[config.mk]
export PLATFORM = ihp-sg13g2
export DESIGN_NAME = selftest_sequencer
export DESIGN_NICKNAME = d
export VERILOG_FILES = /design/src/rtl/selftest_sequencer.sv
export SDC_FILE = /design/constraint.sdc
export NUM_CORES = 1
export LEC_CHECK = 0
export BUFFER_PORTS_ARGS = -buffer_cell sg13g2_buf_2
export CELL_PAD_IN_SITES_DETAIL_PLACEMENT = 1
export CELL_PAD_IN_SITES_GLOBAL_PLACEMENT = 2
export CORE_MARGIN = 22
export CORE_UTILIZATION = 30
export DETAILED_ROUTE_END_ITERATION = 10
export PLACE_DENSITY = 0.65
export SLEW_MARGIN = 40
export SYNTH_ARGS = -nofsm -noshare
export SYNTH_HDL_FRONTEND = slang
export SYNTH_SLANG_ARGS = --single-unit
[constraint.sdc]
create_clock -name wb_clk_i -period 1.6 [get_ports wb_clk_i]
set_clock_uncertainty 0.2 [all_clocks]
set_input_delay 0 -clock wb_clk_i [delete_from_list [all_inputs] [get_ports wb_clk_i]]
set_output_delay 0 -clock wb_clk_i [all_outputs]
set_load 0.03 [all_outputs]
[src/rtl/selftest_sequencer.sv]
// LFSR-driven self-test sequencer: streams patterns to a DUT, compacts the responses
// into a MISR and reports the run status as a 5-bit pad code.
module selftest_sequencer #(
  parameter int           W       = 16,
  parameter logic [W-1:0] TAPS    = 16'hB400,
  parameter logic [W-1:0] SEED    = 16'h0001,
  parameter int           NUM_VEC = 256,
  parameter logic [W-1:0] EXP_SIG = 16'h0000,
  parameter int           TIMEOUT = 1024
) (
  input  logic         wb_clk_i,
  input  logic         wb_rst_i,
  input  logic         i_enable,
  input  logic         i_test,
  output logic [W-1:0] o_stim,
  output logic         o_stim_valid,
  input  logic         i_stim_ready,
  input  logic [W-1:0] i_resp,
  input  logic         i_resp_valid,
  output logic [4:0]   o_result
);

  localparam int CW = $clog2(NUM_VEC + 1);
  localparam int TW = $clog2(TIMEOUT + 1);

  typedef enum logic [2:0] {
    S_IDLE, S_SEED, S_RUN, S_DRAIN, S_CMP, S_PASS, S_FAIL_SIG, S_FAIL_TO
  } state_t;

  state_t         state;
  logic           en_s1, en_s, en_prev, test_s1, test_s;
  logic [1:0]     settle;
  logic           armed;
  logic           mode;
  logic           stim_valid;
  logic [W-1:0]   lfsr, misr;
  logic [CW-1:0]  stim_cnt, resp_cnt, resp_cnt_nx;
  logic [TW-1:0]  to_cnt;
  logic           rise, fall, xfer, accept, progress, timeout_hit, active;

  function automatic logic [W-1:0] galois(input logic [W-1:0] v);
    return {v[W-2:0], 1'b0} ^ (v[W-1] ? TAPS : '0);
  endfunction

  // Starts are only honoured once the synchronized enable has been seen low after
  // reset, so an enable still high across a reset cannot restart a run.
  assign rise        = en_s & ~en_prev & armed;
  assign fall        = ~en_s & en_prev;
  assign active      = (state == S_RUN) || (state == S_DRAIN);
  assign xfer        = stim_valid & i_stim_ready;
  assign accept      = i_resp_valid & active & (resp_cnt < CW'(NUM_VEC));
  assign progress    = xfer | accept;
  assign resp_cnt_nx = resp_cnt + CW'(accept);
  assign timeout_hit = !progress && (to_cnt == TW'(TIMEOUT - 1));

  assign o_stim       = lfsr;
  assign o_stim_valid = stim_valid;

  always_ff @(posedge wb_clk_i) begin
    if (wb_rst_i) begin
      state      <= S_IDLE;
      en_s1      <= 1'b0;
      en_s       <= 1'b0;
      en_prev    <= 1'b0;
      test_s1    <= 1'b0;
      test_s     <= 1'b0;
      settle     <= 2'b00;
      armed      <= 1'b0;
      mode       <= 1'b0;
      stim_valid <= 1'b0;
      lfsr       <= SEED;
      misr       <= '0;
      stim_cnt   <= '0;
      resp_cnt   <= '0;
      to_cnt     <= '0;
    end else begin
      en_s1   <= i_enable;
      en_s    <= en_s1;
      en_prev <= en_s;
      test_s1 <= i_test;
      test_s  <= test_s1;
      settle  <= {settle[0], 1'b1};
      if (settle[1] && !en_s) armed <= 1'b1;

      case (state)
        S_IDLE: if (rise) state <= S_SEED;
        S_SEED: begin
          if (fall) begin
            state <= S_IDLE;
          end else begin
            lfsr       <= SEED;
            misr       <= '0;
            stim_cnt   <= '0;
            resp_cnt   <= '0;
            to_cnt     <= '0;
            mode       <= test_s;
            stim_valid <= 1'b1;
            state      <= S_RUN;
          end
        end
        S_RUN, S_DRAIN: begin
          if (fall) begin
            state      <= S_IDLE;
            stim_valid <= 1'b0;
          end else begin
            if (xfer) begin
              lfsr     <= galois(lfsr);
              stim_cnt <= stim_cnt + CW'(1);
            end
            if (accept) begin
              misr     <= galois(misr) ^ i_resp;
              resp_cnt <= resp_cnt_nx;
            end
            to_cnt <= progress ? '0 : to_cnt + TW'(1);
            if (timeout_hit) begin
              state      <= S_FAIL_TO;
              stim_valid <= 1'b0;
            end else if (state == S_RUN && xfer && stim_cnt == CW'(NUM_VEC - 1)) begin
              stim_valid <= 1'b0;
              state      <= (resp_cnt_nx == CW'(NUM_VEC)) ? S_CMP : S_DRAIN;
            end else if (state == S_DRAIN && resp_cnt == CW'(NUM_VEC)) begin
              state <= S_CMP;
            end
          end
        end
        S_CMP: begin
          if (fall)                          state <= S_IDLE;
          else if (!mode || misr == EXP_SIG) state <= S_PASS;
          else                               state <= S_FAIL_SIG;
        end
        S_PASS, S_FAIL_SIG, S_FAIL_TO: if (fall) state <= S_IDLE;
        default: state <= S_IDLE;
      endcase
    end
  end

  always_comb begin
    o_result = 5'b00000;
    case (state)
      S_IDLE:     o_result = 5'b00000;
      S_SEED:     o_result = 5'b00001;
      S_RUN:      o_result = 5'b00010;
      S_DRAIN:    o_result = 5'b00100;
      S_CMP:      o_result = 5'b01000;
      S_PASS:     o_result = 5'b11111;
      S_FAIL_SIG: o_result = 5'b11110;
      S_FAIL_TO:  o_result = 5'b11100;
      default:    o_result = 5'b00000;
    endcase
  end

endmodule

==> impl_metrics.yaml, run 1 <==
timing:
  hold_viol: 0
  tns_ns: -0.00791
  finalWorstSetupSlack_ns: -0.00562
  rsz0062_at_grt: "yes"
  slew_violations: 0
  fmax_mhz: 623
  drv_fanout: 1
  slew_headroom_pct: 90.2
  hold_ws_ns: 0.0126
  worstMarginPinSlew_ns: 0.246
  fin_crit_sh_pct: 100
  setup_violations: 2
  period_minus_slack_ns: 1.61
floorplan:
  start_util_pct: 30.6
  well_tap_count: 0
  core_area_sq_mm: 0.0232
  die_x_microns: 198
  die-height_microns: 198
  row_count: 40
  die-area_sq_mm: 0.0391
  pin_count: 44
synth:
  synthFlopType: "dfrbpq_1"
  synth.distinct_cells: 32
  synthXorXnorAreaFrac_pct: 6.14
  ys_warn_count: 1
  synth_seq_cells: 79
  synthSimpleGateAreaFrac_pct: 22.0
  synth_mux_area_share_pct: 0.511
  synth_compound_area_share_pct: 13.2
  netlist_area_sq_mm: 0.00710
  syn_inst: 420
  synth_seq_area_share_pct: 54.5
  synth_comb_area_leader: "simple AND/OR/NAND/NOR gates"
  synth_area_per_cell_sq_um: 16.9
cts:
  cts_root_buf: "buf_8"
  clk_latency_ns: 0.30
  clkTransAtPathRegs_ns: 0.03
  cts_max_path_buffers: 2
  cts_made_buffers: 17
  htreeDepth: 4
  clock-sinks: 79
  cts_tree: "done"
placement:
  place_congestion: 0.488
  hpwl_microns: 11400
  io_buffers: 43
  placed_area_sq_mm: 0.00867
detailed_routing:
  route.metal3.wl_microns: 6200
  drt_iter0_markers: 128
  dr_wl_metal4_microns: 56
  viasPerCell: 5.07
  final_antenna_net_count: 0
  num_vias: 3496
  drt_pre_antenna_iters: 4
  wl_metal2_microns: 8730
  drc: 0
  wirelength_microns: 15000
  avgRoutedWirePerCell_microns: 21.8
outcome:
  outcome: "finished with violations"
  violations: "fanout limit, setup timing"
layout:
  fillers: 1650
  antenna_cells: 0
  final_nets: 698
  final_area_sq_mm: 0.0101
  drive_above_1_share_pct: 13.9
  final-seq-area_sq_mm: 0.00388
  area_growth_pct: 42.4
  multi_input_area_sq_mm: 0.00301
critical_path:
  worst_path_most_repeated_cell: "buf_2"
  r2r_cells: 10
  critPathKind: "reg -> reg"
  slowest_stage: "dfrbpq_1"
  r2r_slack_ns: -0.006
  worstSetupEndpointType: "flip-flop"
  worstPathCellList: "nand3_1 -> nor4_2 -> nand4_1 -> buf_2 -> nor2b_1 -> a21oi_1 -> o21ai_1 -> buf_2 -> nor2_2 -> a21o_1"
  slowest_delay_ns: 0.18
  crit_arrival_ns: 1.59
  startpoint_type: "flip-flop"
  reg2reg_to: "o_result[2]$_DFF_P_"
  path_max_fanout: 4
  cp.required_ns: 1.59
  timing.rr.start: "to_cnt[3]$_SDFFE_PP0P_"
  cp_top_family: "simple AND/OR/NAND/NOR gates"
  path_buf_inv: 2
power:
  peakVddDrop_uv: 10500
  power_leakage_nw: 812
  report.power.total_w: 0.00514
  p_per_area_mw_per_mm2: 508
grt:
  grt_pass1_vias: 3855
  antenna_found_initial: 0
  grt_use_total_pct: 5.44
  grt_max_degree: 17
  grt-ovfl-total: 0
  grt_pass1_wl_microns: 24300
hold_path:
  hp-class: "in -> reg"
  holdPathStages: 3
  worstHoldStart: "wb_rst_i"
  min_to: "resp_cnt[6]$_SDFFE_PP0P_"
flow_run:
  cap_viol_max_count: 0
## routing by layer
metal   vias to the layer above  GRT usage [%]  part of all wire, %
Metal1                     1979              -                    -
Metal2                     1511           14.0                   58
Metal3                        6           8.43                   41
Metal4                        0              0                 0.37
Metal5                        -              0                    0
## cell usage in the layout, fill, tap and decap left out, types with 11 or more instances in the layout
master	count
buf_1	111
tiehi	79
dfrbpq_1	76
buf_2	55
nor2_1	54
a21oi_1	37
nand3_1	30
nand2_1	26
a22oi_1	26
o21ai_1	22
dlygate4sd3_1	22
xor2_1	21
buf_16	16
inv_1	14
nor2b_1	11
## how the worst max path moves through the flow
stage          slack (ns)                     start                   to  cells past startpoint
6_report           -0.006    to_cnt[3]$_SDFFE_PP0P_  o_result[2]$_DFF_P_                     10
5_1_grt             -0.16    to_cnt[5]$_SDFFE_PP0P_  o_result[1]$_DFF_P_                      9
4_1_cts            -0.007  stim_cnt[4]$_SDFFE_PP0P_  o_result[2]$_DFF_P_                      8
3_5_place_dp        -0.04  stim_cnt[7]$_SDFFE_PP0P_  o_result[1]$_DFF_P_                     11
3_3_place_gp        -0.01  stim_cnt[7]$_SDFFE_PP0P_  o_result[1]$_DFF_P_                      9
2_1_floorplan       0.005     state[1]$_SDFFE_PP0P_  o_result[1]$_DFF_P_                      9
## cell type report
| class | instances | area share (%) |
|---|---|---|
| Inverter | 14 | 0.772 |
| Sequential cell | 79 | 38.3 |
| Clock inverter | 1 | 0.0538 |
| Timing Repair Buffer | 181 | 17.0 |
| Multi-Input combinational cell | 304 | 29.8 |
| Tie cell | 79 | 5.67 |
| Clock buffer | 31 | 8.42 |
## logic make-up after synthesis
logic type | after synthesis
multiplexers | 2
AND/OR/NAND/NOR | 178
other | 1
buffers and inverters | 36
XOR/XNOR | 30
AO/OA/AOI/OAI | 94
flip-flops | 79
## synth_stat cells, types with 2 or more instances
master	number	share of area [%]
a21oi_1	37	4.7
nand4_1	9	1.4
nor2_1	56	5.7
o21ai_1	22	2.8
nand3_1	30	3.8
and2_1	7	0.89
and3_1	2	0.36
inv_1	13	1.0
nand2_1	26	2.7
nor3_1	8	1.0
nand2b_1	5	0.64
xor2_1	21	4.3
a21oi_2	2	0.41
xnor2_1	9	1.8
a221oi_1	2	0.41
buf_2	2	0.26
nor2_2	2	0.31
buf_1	19	1.9
a21o_1	5	0.89
dfrbpq_1	79	55
nand3b_1	5	0.89
mux2_1	2	0.51
nor4_1	6	0.92
a22oi_1	26	4.0
and4_1	4	0.82
nor2b_1	14	1.8
or2_1	2	0.26
## registers in the layout, summed over array words and instances, names as in the netlist
| signal | count |
|---|---|
| test_s | 1 |
| o_stim | 16 |
| stim_cnt | 9 |
| state | 3 |
| to_cnt | 11 |
| armed | 1 |
| o_stim_valid | 1 |
| mode | 1 |
| en_prev | 1 |
| en_s | 1 |
| settle | 2 |
| resp_cnt | 9 |
| test_s1 | 1 |
| misr | 16 |
| o_result | 5 |
| en_s1 | 1 |
## worst min-delay path: cells and delay by family
| kind | cells | cell delay, ns |
|---|---|---|
| compound gates | 1 | 0.04 |
| buf+inv | 2 | 0.44 |
## per-stage QoR
step	util, %	instances	worst slack, ns
global route	43.5	689	-0.159
CTS	42.7	673	-0.00662
detailed placement	37.3	616	-0.0375
floorplan	-	498	0.00529
global placement	37.3	616	-0.0107
finish	43.5	689	-0.00562
## what timing repair did
| item | 4_1_cts | 5_1_grt |
|---|---|---|
| hold buffers | 22 | 0 |
| gates resized for setup | 3 | 18 |
| pin swaps | 7 | 20 |
| setup endpoints to repair | 5 | 49 |
| endpoints found under the hold margin | 44 | 0 |
| gates cloned | 0 | 0 |
| setup buffers | 3 | 17 |
## where the power goes
part           internal [W]  switching, W  total, W
Combinational     0.0000847     0.0000939  0.000179
Clock               0.00160      0.000673   0.00227
Sequential          0.00269    0.00000424   0.00269
Note: power is estimated with default switching activity, not from simulation.
==> run 2: changes to the inputs <==
- SETUP_SLACK_MARGIN: unset -> 0.3
==> impl_metrics.yaml, run 2 (synthesis gave the netlist of run 1 again) <==
detailed_routing:
  dr_wl_metal4_microns: 261
  wirelength_microns: 16900
  final_antenna_net_count: 0
  route.metal3.wl_microns: 6510
  avgRoutedWirePerCell_microns: 22.8
  viasPerCell: 5.15
  drt_iter0_markers: 184
  drt_pre_antenna_iters: 4
  wl_metal2_microns: 10100
  drc: 0
  num_vias: 3813
  dr.max_layer_used: "Metal4"
power:
  power_leakage_nw: 759
  sw_frac_of_total_pct: 15.3
  power_frac_comb_pct: 4.2
  seq_power_share_pct: 52.0
  power_frac_clock_pct: 43.8
  p_per_area_mw_per_mm2: 459
  peakVddDrop_uv: 12300
  cellInternalPower_w: 0.00439
  p_switching_w: 0.000794
layout:
  fillers: 1583
  area_growth_pct: 59.3
  final_cell_mix: "buf_1, tiehi, buf_2, dfrbpq_1, nor2_1"
  multi_input_area_sq_mm: 0.00327
  final_util_pct: 48.7
  final-seq-area_sq_mm: 0.00390
  final_nets: 751
  antenna_cells: 0
  final_common_cell: "buf_1"
  drive_above_1_share_pct: 27.7
  final_area_sq_mm: 0.0113
placement:
  hpwl_microns: 11600
  place_congestion: 0.491
  placed_area_sq_mm: 0.00867
  dp_slack_ns: -0.0908
  io_buffers: 43
timing:
  slew_violations: 0
  setup_violations: 4
  fmax_mhz: 616
  fin_crit_sh_pct: 101
  worstMarginPinSlew_ns: 0.235
  period_minus_slack_ns: 1.62
  drv_fanout: 1
  slew_headroom_pct: 90.6
  hold_ws_ns: 0.0410
  hold_viol: 0
  rsz0062_at_grt: "yes"
  finalWorstSetupSlack_ns: -0.0233
hold_path:
  min_to: "test_s1$_SDFF_PP0_"
  holdPathStages: 3
  hp-class: "in -> reg"
  worstHoldStart: "i_test"
critical_path:
  crit_arrival_ns: 1.60
  startpoint_type: "flip-flop"
  cp_top_family: "buffers and inverters"
  slowest_delay_ns: 0.18
  worst_path_most_repeated_cell: "buf_1"
  r2r_slack_ns: -0.02
  path_max_fanout: 2
  cp.required_ns: 1.58
  reg2reg_to: "to_cnt[8]$_SDFFE_PP0P_"
  slowest_stage: "dfrbpq_2"
  worstSetupEndpointType: "flip-flop"
  path_buf_inv: 10
  timing.rr.start: "to_cnt[3]$_SDFFE_PP0P_"
  worstPathCellList: "nand3_1 -> buf_1 -> buf_2 -> buf_2 -> buf_1 -> buf_1 -> buf_1 -> buf_1 -> buf_1 -> buf_1 -> buf_2 -> nor3_2 -> and2_1 -> a22oi_1 -> nor2_1"
  critPathKind: "reg -> reg"
  r2r_cells: 15
floorplan:
  core_area_sq_mm: 0.0232
  pin_count: 44
  die_x_microns: 198
  die-area_sq_mm: 0.0391
  die-height_microns: 198
  well_tap_count: 0
  row_count: 40
  start_util_pct: 30.6
grt:
  grt_pass1_wl_microns: 26300
  grt-ovfl-total: 0
  grt_use_total_pct: 5.89
  antenna_found_initial: 0
  grt_max_degree: 17
  grt_pass1_vias: 4096
cts:
  cts_max_path_buffers: 2
  clock-sinks: 79
  clk_latency_ns: 0.30
  htreeDepth: 4
  cts_made_buffers: 17
  cts_tree: "done"
  clkTransAtPathRegs_ns: 0.03
  cts_root_buf: "buf_8"
outcome:
  violations: "fanout limit, setup timing"
  outcome: "finished with violations"
flow_run:
  cap_viol_max_count: 0
==> run 2: changes by cell type in the layout (fill, tap and decap cells not counted), moves of 10 or more <==
cell | before | now
buf_2 | 55 | 69
nand2_2 | 0 | 21
buf_8 | 7 | 25
buf_1 | 111 | 121
a21oi_2 | 2 | 18
dfrbpq_1 | 76 | 65
a21oi_1 | 37 | 21
dfrbpq_2 | 3 | 14
nand2_1 | 26 | 5
==> run 2: area by class of cell <==
cell class              instances  area share (%)
flip-flops and latches         79            34.5
multi-input cells             304            29.0
repair buffers                234            23.2
clock buffers                  30            7.46
tie cells                      79            5.07
inverters                      14           0.770
clock inverters                 1          0.0482
==> run 2: worst max path at each step <==
stage	start	cells after the start	to
floorplan	to_cnt[0]$_SDFFE_PP0P_	8	o_result[1]$_DFF_P_
global placement	stim_cnt[7]$_SDFFE_PP0P_	9	o_result[2]$_DFF_P_
detailed placement	stim_cnt[7]$_SDFFE_PP0P_	9	o_result[2]$_DFF_P_
CTS	to_cnt[3]$_SDFFE_PP0P_	10	o_result[2]$_DFF_P_
global route	stim_cnt[7]$_SDFFE_PP0P_	10	o_result[2]$_DFF_P_
finish	to_cnt[3]$_SDFFE_PP0P_	15	to_cnt[8]$_SDFFE_PP0P_
==> run 2: power by group through the flow <==
| stage | Clock, W | Combinational [W] | Sequential (W) |
|---|---|---|---|
| final | 0.00227 | 0.000218 | 0.00269 |
| after global routing | 0.00242 | 0.000240 | 0.00269 |
| after CTS | 0.00232 | 0.000203 | 0.00269 |
| after detailed placement | 0 | 0.000137 | 0.00272 |
| after global placement | 0 | 0.000136 | 0.00272 |
| after floorplan | 0 | 0.0000801 | 0.00272 |
==> run 2: stage by stage <==
stage | std cells | power, W | TNS [ns]
CTS | 720 | 0.00522 | -0.00468
floorplan | 498 | 0.00280 | 0
detailed placement | 614 | 0.00285 | -0.245
global placement | 614 | 0.00285 | -0.0399
global route | 741 | 0.00535 | -0.620
finish | 741 | 0.00518 | -0.0510
==> run 2: repair_timing <==
item,in CTS,in global routing
endpoints found under the hold margin,42,0
gates resized for setup,93,54
pin swaps,55,26
hold buffers,26,0
setup buffers,49,21
setup endpoints to repair,69,71
==> run 2: routing by layer <==
metal,track usage [%],vias to the layer above
Metal1,-,2090
Metal2,16.0,1682
Metal3,8.44,41
Metal4,0,0
Metal5,0,-
==> run 2: worst min-delay path, cell delays in order <==
cell and delay (ns):
dlygate4sd3_1 0.36, buf_2 0.08, nor2b_1 0.07
==> run 3: changes to the inputs <==
- ABC_CLOCK_PERIOD_IN_PS: unset -> 1600
- RECOVER_POWER: unset -> 50
==> impl_metrics.yaml, run 3 (synthesis gave the netlist of run 1 again) <==
critical_path:
  slowest_stage: "dfrbpq_2"
  worstPathCellList: "nand3_1 -> buf_1 -> buf_2 -> buf_2 -> buf_1 -> buf_1 -> buf_1 -> buf_1 -> buf_1 -> buf_1 -> buf_2 -> nor3_2 -> and2_1 -> a22oi_1 -> nor2_1"
  cp.required_ns: 1.58
  endpoint: "to_cnt[8]$_SDFFE_PP0P_"
  r2r_slack_ns: -0.02
  worstSetupStartpoint: "to_cnt[3]$_SDFFE_PP0P_"
  worstSetupEndpointType: "flip-flop"
  path_buf_inv: 10
  slowest_delay_ns: 0.18
  critPathKind: "reg -> reg"
  r2r_cells: 15
  worst_path_most_repeated_cell: "buf_1"
  cp_top_family: "buffers and inverters"
  timing.rr.start: "to_cnt[3]$_SDFFE_PP0P_"
  crit_arrival_ns: 1.60
  cp_num_cells: 15
  startpoint_type: "flip-flop"
  path_max_fanout: 2
  reg2reg_to: "to_cnt[8]$_SDFFE_PP0P_"
timing:
  rsz0062_at_grt: "yes"
  drv_fanout: 1
  period_minus_slack_ns: 1.62
  fin_crit_sh_pct: 101
  hold_viol: 0
  slew_violations: 0
  fmax_mhz: 616
  setup_violations: 4
  slew_headroom_pct: 90.4
  finalWorstSetupSlack_ns: -0.0225
  tns_ns: -0.0422
  worstMarginPinSlew_ns: 0.240
floorplan:
  core_area_sq_mm: 0.0232
  start_util_pct: 30.6
  die-area_sq_mm: 0.0391
  pin_count: 44
  die-height_microns: 198
  row_count: 40
  die_x_microns: 198
  well_tap_count: 0
hold_path:
  hp-class: "in -> reg"
cts:
  clk_latency_ns: 0.30
  cts_root_buf: "buf_8"
  clock-sinks: 79
  cts_max_path_buffers: 2
  htreeDepth: 4
  clkTransAtPathRegs_ns: 0.03
  cts_made_buffers: 17
  cts_tree: "done"
placement:
  place_congestion: 0.491
  io_buffers: 43
  dp.cells: 614
  hpwl_microns: 11600
detailed_routing:
  drc: 0
  wirelength_microns: 16900
  drt_iter0_markers: 190
  viasPerCell: 5.15
  num_vias: 3815
  drt_pre_antenna_iters: 4
  route.metal3.wl_microns: 6530
  dr_wl_metal4_microns: 291
  final_antenna_net_count: 0
  avgRoutedWirePerCell_microns: 22.8
  wl_metal2_microns: 10000
layout:
  final_nets: 751
  antenna_cells: 0
  layout.cells.non_filler: 741
  final_util_pct: 48.2
  final_common_cell: "buf_1"
  drive_above_1_share_pct: 23.3
  final_cell_mix: "buf_1, tiehi, dfrbpq_1, nor2_1, buf_2"
  area_growth_pct: 57.6
outcome:
  violations: "fanout limit, setup timing"
  outcome: "finished with violations"
grt:
  grt-ovfl-total: 0
  grt_pass1_wl_microns: 26300
  grt_use_total_pct: 5.89
  antenna_found_initial: 0
  grt_pass1_vias: 4096
  grt_max_degree: 17
power:
  p_per_area_mw_per_mm2: 463
  peakVddDrop_uv: 12200
  power_leakage_nw: 761
flow_run:
  cap_viol_max_count: 0
==> run 3: power by group <==
group          switching [W]  internal (W)
clock network       0.000683       0.00159
logic               0.000106      0.000107
registers         0.00000468       0.00269
total               0.000794       0.00438
==> run 3: layer usage <==
layer	GRT usage, %	share of wire [%]	vias to the layer above
Metal5	0	0	-
Metal4	0	1.7	0
Metal3	8.44	39	41
Metal2	16.0	60	1682
Metal1	-	-	2092
==> run 3: worst register-to-register path: stages, from the launching register on <==
cell	delay (ns)
dfrbpq_2	0.18
nand3_1	0.12
buf_1	0.11
buf_2	0.08
buf_2	0.07
buf_1	0.06
buf_1	0.06
buf_1	0.06
buf_1	0.06
buf_1	0.06
buf_1	0.06
buf_2	0.07
nor3_2	0.08
and2_1	0.11
a22oi_1	0.06
nor2_1	0.05
==> run 3: how the worst min path moves through the flow <==
| stage | startpoint | end | slack (ns) | depth (start not counted) |
|---|---|---|---|---|
| floorplan | i_enable | en_s1$_SDFF_PP0_ | -0.11 | 1 |
| global placement | i_enable | en_s1$_SDFF_PP0_ | -0.04 | 2 |
| detailed placement | i_enable | en_s1$_SDFF_PP0_ | -0.04 | 2 |
| CTS | i_stim_ready | o_stim_valid$_SDFFE_PP0P_ | 0.02 | 7 |
| global route | i_test | test_s1$_SDFF_PP0_ | 0.03 | 3 |
| finish | i_test | test_s1$_SDFF_PP0_ | 0.04 | 3 |
==> run 3: area by class of cell <==
cell class / count / area (sq um)
Clock inverter: 1 / 5.44
Sequential cell: 79 / 3890
Tie cell: 79 / 573
Clock buffer: 30 / 844
Fill cell: 1597 / 12000
Inverter: 14 / 87.1
Timing Repair Buffer: 234 / 2520
Multi-Input combinational cell: 304 / 3270
==> run 3: stage by stage <==
stage / hold WS [ns] / instance area (sq um) / total power (W) / setup slack (ns)
finish: 0.0412 / 11200 / 0.00518 / -0.0225
global route: 0.0315 / 11200 / 0.00534 / -0.116
CTS: 0.0196 / 10900 / 0.00522 / -0.00468
detailed placement: -0.0426 / 8670 / 0.00285 / -0.0908
global placement: -0.0411 / 8670 / 0.00285 / -0.0285
floorplan: -0.110 / 7750 / 0.00280 / 0.0310
==> run 3: timing repair <==
item,CTS,global route
resized for setup,93,54
setup buffers,49,21
pin swaps,55,26
hold endpoints to repair,42,0
endpoints found under the setup margin,69,71
hold buffers,26,0
